$ cat config.mk
export PLATFORM = ihp-sg13g2
export DESIGN_NAME = clause_literal_builder
export DESIGN_NICKNAME = d
export VERILOG_FILES = /design/src/rtl/clause_literal_builder.sv
export SDC_FILE = /design/constraint.sdc
export NUM_CORES = 1
export LEC_CHECK = 0
export BUFFER_PORTS_ARGS = -buffer_cell sg13g2_buf_1
export CORE_MARGIN = 20
export CORE_UTILIZATION = 52
export DETAILED_ROUTE_END_ITERATION = 7
export PLACE_DENSITY = 0.72
export SYNTH_ARGS = -nofsm -noshare
export SYNTH_HDL_FRONTEND = slang
export SYNTH_SLANG_ARGS = --single-unit
$ cat constraint.sdc
create_clock -name clk -period 6.7 [get_ports clk]
set_clock_uncertainty 0.1 [all_clocks]
set_input_delay 1.005 -clock clk [delete_from_list [all_inputs] [get_ports clk]]
set_output_delay 1.005 -clock clk [all_outputs]
set_load 0.03 [all_outputs]
$ cat src/rtl/clause_literal_builder.sv
// clause_literal_builder: CNF clause table that evaluates every literal against an assignment
module clause_literal_builder #(
    parameter int NUM_CLAUSES         = 16,
    parameter int NUM_VARS_PER_CLAUSE = 3,
    parameter int NUM_VARS            = 16,
    parameter int VAR_IDX_W           = $clog2(NUM_VARS)
) (
    input  logic                                           clk,
    input  logic                                           reset,
    input  logic                                           clear,
    input  logic                                           load_valid,
    output logic                                           load_ready,
    input  logic [NUM_VARS_PER_CLAUSE*(VAR_IDX_W+1)-1:0]   load_lits,
    output logic [$clog2(NUM_CLAUSES+1)-1:0]               clause_count,
    input  logic                                           eval_valid,
    input  logic [NUM_VARS-1:0]                            assignment,
    output logic [NUM_CLAUSES*NUM_VARS_PER_CLAUSE-1:0]     clauses_out,
    output logic                                           clauses_valid
);
    localparam int V  = NUM_VARS_PER_CLAUSE;
    localparam int LW = VAR_IDX_W + 1;
    localparam int CW = $clog2(NUM_CLAUSES + 1);
    localparam int SW = (NUM_CLAUSES > 1) ? $clog2(NUM_CLAUSES) : 1;
    localparam int OW = NUM_CLAUSES * V;

    typedef enum logic [1:0] {EMPTY, LOADING, FULL} state_t;

    state_t             state_q, state_d;
    logic [CW-1:0]      count_q, count_d;
    logic [V*LW-1:0]    tbl_q [NUM_CLAUSES];
    logic [V*LW-1:0]    tbl_d [NUM_CLAUSES];
    logic [OW-1:0]      out_q, out_d, eval_w;
    logic               valid_q, valid_d;

    // Slots at or above the count are unloaded and read as all-true (0)
    for (genvar k = 0; k < NUM_CLAUSES; k++) begin : g_slot
        for (genvar j = 0; j < V; j++) begin : g_lit
            logic [LW-1:0] lit;
            assign lit = tbl_q[k][(V-1-j)*LW +: LW];
            assign eval_w[OW-1-k*V-j] = (CW'(k) < count_q) &&
                ((int'(lit[VAR_IDX_W-1:0]) >= NUM_VARS) || !(assignment[lit[VAR_IDX_W-1:0]] ^ lit[VAR_IDX_W]));
        end
    end

    assign load_ready    = (state_q != FULL);
    assign clause_count  = count_q;
    assign clauses_out   = out_q;
    assign clauses_valid = valid_q;

    // Next state: clear wins; evaluation sees the table before this edge's load
    always_comb begin
        count_d = count_q;
        tbl_d   = tbl_q;
        out_d   = out_q;
        valid_d = 1'b0;
        if (clear) begin
            count_d = '0;
        end else begin
            if (load_valid && load_ready) begin
                tbl_d[count_q[SW-1:0]] = load_lits;
                count_d = count_q + CW'(1);
            end
            if (eval_valid) begin
                out_d   = eval_w;
                valid_d = 1'b1;
            end
        end
        state_d = (count_d == '0) ? EMPTY : (count_d == CW'(NUM_CLAUSES)) ? FULL : LOADING;
    end

    // Table, count, FSM state and registered outputs
    always_ff @(posedge clk or posedge reset) begin
        if (reset) begin
            state_q <= EMPTY;
            count_q <= '0;
            tbl_q   <= '{default: '0};
            out_q   <= '0;
            valid_q <= 1'b0;
        end else begin
            state_q <= state_d;
            count_q <= count_d;
            tbl_q   <= tbl_d;
            out_q   <= out_d;
            valid_q <= valid_d;
        end
    end
endmodule
* Yosys cells after proc, flatten, opt, wreduce, memory -nomap -nowiden
Cells that the tools add are included.
** Operators by class
- Add/subtract/negate cells :: 1
- Magnitude comparators :: 66
- Equal/unequal tests :: 2
- Mux-type cells :: 105
- Bitwise gates (word level) :: 50
- Reductions and logical operators :: 101
** Operators with widths (number)
- $bwmux 240 :: 1
- $lt 4x5->1 const B :: 48
- $bmux 1 s4 :: 48
- $demux 15 s4 :: 1
- $logic_and 1x1->1 :: 50
- $mux 1 :: 50
- $logic_not 1->1 :: 48
- $xor 1x1->1 :: 48
- $lt 4x5->1 const A :: 8
- $lt 3x5->1 const A :: 4
- $mux 15 :: 1
- $lt 1x5->1 const A :: 2
- $lt 2x5->1 const A :: 2
- $mux 5 :: 2
- $add 5x1->5 const B :: 1
- $eq 5x5->1 const B :: 1
- $ge 5x5->1 const B :: 1
- $logic_not 5->1 :: 1
- $lt 5x1->1 const B :: 1
- $not 4->5 :: 1
- $mux 2 :: 2
- $reduce_and 2->1 :: 2
- $ne 2x2->1 const B :: 1
- $not 1->1 :: 1
** Storage, ports and cells
- Register bits :: 296
- Input port bits :: 36
- Output and inout port bits :: 55
- Word-level logic and storage cells :: 345

* Longest topological paths before layout
Gate-level depths: netlist (run 1).
- Depth after elaboration :: 7
- Mapped depth :: 8
- Mapped depth without buffers :: 4

* Least setup slack after synthesis (run 1)
OpenSTA, ideal clock, no wires.
- Path kind :: input-to-reg
- From :: input assignment[15]
- To :: register out_q[12] (netlist: clauses_out[12])
- Data arrival time :: 1.817 ns
- Required time :: 6.472 ns
- Path slack :: 4.656 ns
- Cell stages on the path :: 7
- Path buffers :: 3
- Cells stage by stage :: buf_1 buf_4 buf_2 mux4_1 mux4_1 xor2_1 o21ai_1
** On the way
- Cells in the longest elaborated chain, start to end :: 5
** Ends and longest elaborated chain
- start, declared :: RTL line 16 : input logic [NUM_VARS-1:0] assignment,
- $bmux 1 s4 :: RTL line 41 : ((int'(lit[VAR_IDX_W-1:0]) >= NUM_VARS) || !(assignment[lit[VAR_IDX_W-1:0]] ^ lit[VAR_IDX_W]));
- $mux 1 (not written as such) :: RTL line 41
- $xor 1x1->1 :: RTL line 41
- $logic_not 1->1 :: RTL line 41
- $logic_and 1x1->1 :: RTL line 40 : assign eval_w[OW-1-k*V-j] = (CW'(k) < count_q) &&
- end signal, assigned :: RTL line 83 : out_q <= out_d;
- end, declared :: RTL line 32 : logic [OW-1:0] out_q, out_d, eval_w;
No other way between the ends. The select of a mux whose other input is x is not followed.
A chain may end at the register's enable or synchronous reset.

==> results of run 1 <==
cell usage in the layout (no fill, tap or decap), types with 3 or more instances in the layout:
| cell type | netlist | final |
|---|---|---|
| mux2_2 | 10 | 10 |
| nand4_1 | 4 | 4 |
| dfrbpq_1 | 296 | 296 |
| o21ai_1 | 55 | 55 |
| mux2_1 | 230 | 230 |
| buf_16 | 2 | 40 |
| inv_1 | 3 | 3 |
| xor2_1 | 51 | 51 |
| or2_1 | 9 | 9 |
| nor3_1 | 3 | 3 |
| nor2_1 | 15 | 15 |
| buf_8 | 16 | 9 |
| nand2b_1 | 11 | 11 |
| buf_1 | 180 | 310 |
| a21oi_1 | 9 | 9 |
| nand3_1 | 3 | 3 |
| mux4_1 | 240 | 240 |
| nand2_1 | 52 | 52 |
registers in the layout, indices dropped and copies added, names as in the netlist:
register and count:
clauses_out 48, clauses_valid 1, state_q 2, clause_count 5, g_slot.g_lit.lit 240
stage by stage:
stage                     setup slack, ns  utilization, %
after floorplan                    0.3945               -
after global placement              3.804           52.71
after detailed placement            3.770           52.71
after CTS                           4.092           56.00
after global routing                3.966           56.00
final                               4.081           56.00
critical path: stages:
cell and delay, ns:
buf_1 0.05, inv_1 0.16, buf_1 0.25, buf_1 0.23, buf_1 0.25, buf_1 0.21, buf_1 0.23, buf_1 0.25
cell type report:
class / instances / area [sq um]
clock buffers: 49 / 2027
fillers: 2972 / 27140
inverters: 4 / 23.59
multi-input cells: 703 / 15740
flip-flops and latches: 296 / 14500
repair buffers: 310 / 2250
metal layers:
| layer | vias up | share of wire, % |
|---|---|---|
| Metal5 | - | 0 |
| Metal4 | 0 | 3.5 |
| Metal3 | 299 | 46 |
| Metal2 | 5440 | 51 |
| Metal1 | 5365 | - |
cells by family after synthesis:
group | after synthesis
muxes | 480
buffers and inverters | 279
DFF | 296
AOI/OAI and AO/OA | 64
xor gates and xnor gates | 53
and+or+nand+nor | 106
path summary, 6_finish.rpt:
kind | from | to | slack [ns]
max reg2reg | state_q[0] | g_slot[7].g_lit[2].lit[4] | 4.64
min | clauses_out[2] | clauses_out[2] | 0.18
max | reset | g_slot[0].g_lit[1].lit[0] | 4.08
min in group asynchronous | reset | g_slot[8].g_lit[2].lit[2] | 0.97
max in group clk | load_valid | g_slot[7].g_lit[2].lit[4] | 4.16
min reg2reg | clauses_out[2] | clauses_out[2] | 0.18
power by group through the flow:
| stage | sequential (W) | clock, W | combinational (W) |
|---|---|---|---|
| 2_1_floorplan | 0.00267 | 0 | 0.000563 |
| 3_3_place_gp | 0.00270 | 0 | 0.000605 |
| 3_5_place_dp | 0.00271 | 0 | 0.000614 |
| 4_1_cts | 0.00269 | 0.00149 | 0.000614 |
| 5_1_grt | 0.00270 | 0.00156 | 0.000649 |
| 6_report | 0.00269 | 0.00150 | 0.000614 |
==> metrics.yaml, run 1 <==
setup_viol: 0
grtUsagemetal3_pct: 16.85
yosys_warnings: 1
dp_cells: 1313
cp_max_fo: 8
max-vdd-ir-drop_mv: 2.142
drive_gt1_share_pct: 4.626
yosysMostFrequentCell: "dfrbpq_1"
worstSetupEndpointType: "async pin"
synth_area_leader_cell: "dfrbpq_1"
drv_fanout: 0
post-cts-setup-buffers: 0
clkPwrFrac_pct: 31.2
grt_pass1_vias: 11920
first_pass_iters: 5
clock_latency_ns: 0.32
ys_seq_area_share_pct: 44.06
netlist_area_sq_um: 32910
setup_tns_ns: 0
period_share_pct: 39.08
cts_resized: 0
grt_max_degree: 9
tightest_slew_ns: 0.6337
synth.top_cell.area_share_pct: 44.06
intPower_w: 0.003924
status: "complete, no violations"
cts_buffers: 46
drt_iter0_drc: 670
yosys-top-cells-area: "dfrbpq_1, mux4_1, mux2_1"
cp.required_ns: 6.73
dp_hpwl_mm: 51.17
routedWlPerCell_um: 49.82
fmax_mhz: 381.9
cts_max_level: 3
metal4_usage_pct: 0.3233
tritoncts: "done"
antenna_found_initial: 0
final_cell_area_sq_um: 34540
yosysUniqueCellTypes: 30
dieArea_sq_um: 85020
die_w_um: 291.6
synth_nets: 1314
yosys.area_share.simple_pct: 2.652
dr_wl_metal3_mm: 31.00
min_path_type: "register to register"
p_leak_nw: 1950
cap_viol_max_count: 0
hold_viol: 0
grt_pass1_wl_mm: 99.87
grt_use_metal2_pct: 25.03
maxSlewViolCount: 0
p_per_area_nw_per_um2: 139.0
fp.dieH_um: 291.6
grt_util_all_layers_pct: 10.34
gp_congestion: 0.4898
crit_type: "input pin to async pin"
layoutNonFillerInstCount: 1362
postCtsHoldBufs: 0
overflow: 0
portBuffers: 90
antennaDiodeCount: 0
wirelength_mm: 67.86
ant_nets: 0
clk_path_buf_depth: 3
core_area_sq_um: 61680
rsz0062_at_grt: "false"
p_switching_w: 0.0008756
dpl_cell_area_sq_um: 32510
synth_flop_cell: "dfrbpq_1"
wl_metal4_mm: 2.358
synth_mux_area_share_pct: 41.07
hold_ws_ns: 0.1766
clk_pin_slew_ns: 0.03
num_io_pins: 91
start_util_pct: 53.36
synth-xor-area-share_pct: 2.338
layout.nets: 1397
top_usage_layer: "Metal2"
startpoint_type: "input pin"
combPwrFrac_pct: 12.8
drt-metal2-wl_mm: 34.50
drc_errors: 0
finalCriticalPeriod_ns: 2.619
finalPower_w: 0.004802
via_per_inst: 8.153
rr_worst_depth: 6
clkSinkCount: 296
synth_commonest_cells: "dfrbpq_1, mux4_1, mux2_1"
relSlewSlack_pct: 74.73
rows: 65
area_growth_pct: 4.951
cts.root.buffer_cell: "buf_8"
n_tap_cell: 0
syn_inst: 1278
synth_comb_area_leader: "multiplexers"
ys_seq_elements: 296
sequentialPowerShare_pct: 56.0
synth_compound_area_share_pct: 1.764
min_path_cells: 2
avgSynthCellArea_sq_um: 25.75
switching_share_pct: 18.23
num_vias: 11100
cp.arrival_ns: 2.65
(Power assumes the default switching activity.)
==> run 2, diff against run 1 <==
--- a/config.mk
+++ b/config.mk
@@ -5,11 +5,12 @@
 export SDC_FILE = /design/constraint.sdc
 export NUM_CORES = 1
 export LEC_CHECK = 0
+export ABC_AREA = 1
 export BUFFER_PORTS_ARGS = -buffer_cell sg13g2_buf_1
 export CORE_MARGIN = 20
 export CORE_UTILIZATION = 52
 export DETAILED_ROUTE_END_ITERATION = 7
-export PLACE_DENSITY = 0.72
+export PLACE_DENSITY = 0.71
 export SYNTH_ARGS = -nofsm -noshare
 export SYNTH_HDL_FRONTEND = slang
 export SYNTH_SLANG_ARGS = --single-unit
==> constraint.sdc (replaced) <==
create_clock -name clk -period 2.6 [get_ports clk]
set_clock_uncertainty 0.1 [all_clocks]
set_input_delay 0.39 -clock clk [delete_from_list [all_inputs] [get_ports clk]]
set_output_delay 0.39 -clock clk [all_outputs]
set_load 0.03 [all_outputs]
==> metrics.yaml, run 2 <==
core_area_sq_um: 69360
yosysUniqueCellTypes: 21
largest_reg_flops: 240
postCtsHoldBufs: 0
cp.required_ns: 2.68
clkSinkCount: 296
first_pass_iters: 4
clk_path_buf_depth: 3
drc_errors: 0
num_vias: 21730
r2r_end: "g_slot[9].g_lit[1].lit[1]"
max-vdd-ir-drop_mv: 22.83
dp_hpwl_mm: 73.98
setup_ws_ns: 0.8954
r2r_setup_slack_ns: 0.90
post-cts-setup-buffers: 0
gp_congestion: 0.5170
cts.root.buffer_cell: "buf_8"
fp.dieH_um: 306.4
maxSlewViolCount: 0
cp-startpoint: "state_q[0]"
rows: 69
period_share_pct: 65.56
syn_inst: 3104
p_per_area_nw_per_um2: 316.3
wl_metal4_mm: 8.747
status: "complete, no violations"
drt-metal2-wl_mm: 45.45
fmax_mhz: 586.7
wirelength_mm: 97.98
die_w_um: 306.4
start_util_pct: 53.21
r2r-start: "state_q[0]"
via_per_inst: 6.572
overflow: 0
min_path_cells: 3
min_to: "g_slot[14].g_lit[0].lit[2]"
cts_buffers: 46
antenna_found_initial: 0
layout.nets: 3341
cp.arrival_ns: 1.78
setup_viol: 0
grt_pass1_wl_mm: 147.6
worstHoldStart: "load_lits[12]"
dieArea_sq_um: 93880
grt_max_degree: 9
cts_max_level: 3
rr_worst_depth: 10
setup_tns_ns: 0
tightest_slew_ns: 0.4820
drt_iter0_drc: 1755
antennaDiodeCount: 0
num_io_pins: 91
crit_type: "register to register"
netlist_area_sq_um: 36900
drive_gt1_share_pct: 3.297
grt_pass1_vias: 20300
grt_util_all_layers_pct: 13.46
synth_area_leader_cell: "dfrbpq_1"
cap_viol_max_count: 0
area_growth_pct: 7.748
cp_max_fo: 8
synth.top_cell.area_share_pct: 39.29
final_cell_area_sq_um: 39760
clock_latency_ns: 0.33
synth_nets: 3140
hold_viol: 0
slowest_stage: "nand2_2"
path_cells: "inv_4 -> a21oi_2 -> inv_4 -> nor2_2 -> inv_2 -> nor3_2 -> nand2_2 -> buf_1 -> buf_1 -> o21ai_1"
startpoint_type: "register"
rsz0062_at_grt: "false"
clk_pin_slew_ns: 0.03
avgSynthCellArea_sq_um: 11.89
dr_wl_metal3_mm: 43.43
relSlewSlack_pct: 80.78
crit_path_max_incr_delay_ns: 0.26
portBuffers: 90
synth_flop_cell: "dfrbpq_1"
yosysMostFrequentCell: "nand2_1"
finalCriticalPeriod_ns: 1.705
yosys_warnings: 1
dpl_cell_area_sq_um: 37740
synth_commonest_cells: "nand2_1, nand3_1, dfrbpq_1"
min_path_type: "input pin to register"
tritoncts: "done"
ant_nets: 0
yosys-top-cells-area: "dfrbpq_1, nand2_1, nand3_1"
ys_seq_area_share_pct: 39.29
post-place-ws_ns: 0.5778
cts_resized: 0
routed.top_layer: "Metal5"
final_common_cell: "nand2_1"
final_cell_mix: "nand2_1, nand3_1, buf_1"
p_leak_nw: 2012
drv_fanout: 0
worstSetupEndpointType: "register"
n_tap_cell: 0
routedWlPerCell_um: 29.64
ys_seq_elements: 296
-- run 2: changes by cell type in the layout (fill, tap and decap cells not counted), moves of 56 or more --
cell	before	now
mux4_1	240	0
o21ai_1	55	253
nand3_1	3	682
nor2_1	15	71
inv_1	3	207
buf_1	310	382
mux2_1	230	0
nand2_1	52	1215
-- run 2: metal layers --
metal   vias up  GRT usage (%)
Metal5        -        0.08753
Metal2    10000          32.29
Metal3     1098          21.13
Metal1    10610              -
Metal4       22          1.640
-- run 2: per-stage QoR --
stage | total power, W | util, % | hold WS [ns] | cells
finish | 0.01258 | 57.33 | 0.1784 | 3306
global route | 0.01297 | 57.33 | 0.1447 | 3306
CTS | 0.01254 | 57.33 | 0.1399 | 3306
detailed placement | 0.008692 | 54.41 | 0.1841 | 3257
global placement | 0.008631 | 54.41 | 0.1760 | 3257
floorplan | 0.008182 | - | 0.1752 | 3104
-- run 2: logic make-up after synthesis --
logic type | after synthesis | synth area share [%]
buffers and inverters | 483 | 9.513
XOR/XNOR | 1 | 0.03933
flip-flops | 296 | 39.29
AO/OA/AOI/OAI | 274 | 6.765
AND/OR/NAND/NOR | 2050 | 44.39
-- run 2: how the worst max path moves through the flow --
stage                                      to  cells after the start
finish              g_slot[9].g_lit[1].lit[1]                     10
floorplan                     clause_count[0]                      1
CTS                 g_slot[2].g_lit[1].lit[4]                      7
detailed placement            clauses_out[28]                     13
global route        g_slot[2].g_lit[0].lit[2]                      6
global placement              clauses_out[24]                     11
-- run 2: power breakdown --
| group | switching (W) | total (W) | internal (W) |
|---|---|---|---|
| registers | 0.000238 | 0.00688 | 0.00664 |
| clock network | 0.00141 | 0.00389 | 0.00248 |
| logic | 0.00119 | 0.00181 | 0.000616 |
-- run 2: area by class of cell --
class | count | area [sq um]
fill | 3974 | 29590
multi-input combinational | 2325 | 18890
sequential | 296 | 14500
timing repair buffer | 407 | 3046
clock buffer | 49 | 2027
inverter | 229 | 1297
-- run 2: critical path: cells and delay by family, from the launching register on --
family / cells / cell delay (ns)
DFF: 1 / 0.19
and+or+nand+nor: 3 / 0.53
buffers and inverters: 5 / 0.45
AOI/OAI and AO/OA: 2 / 0.30
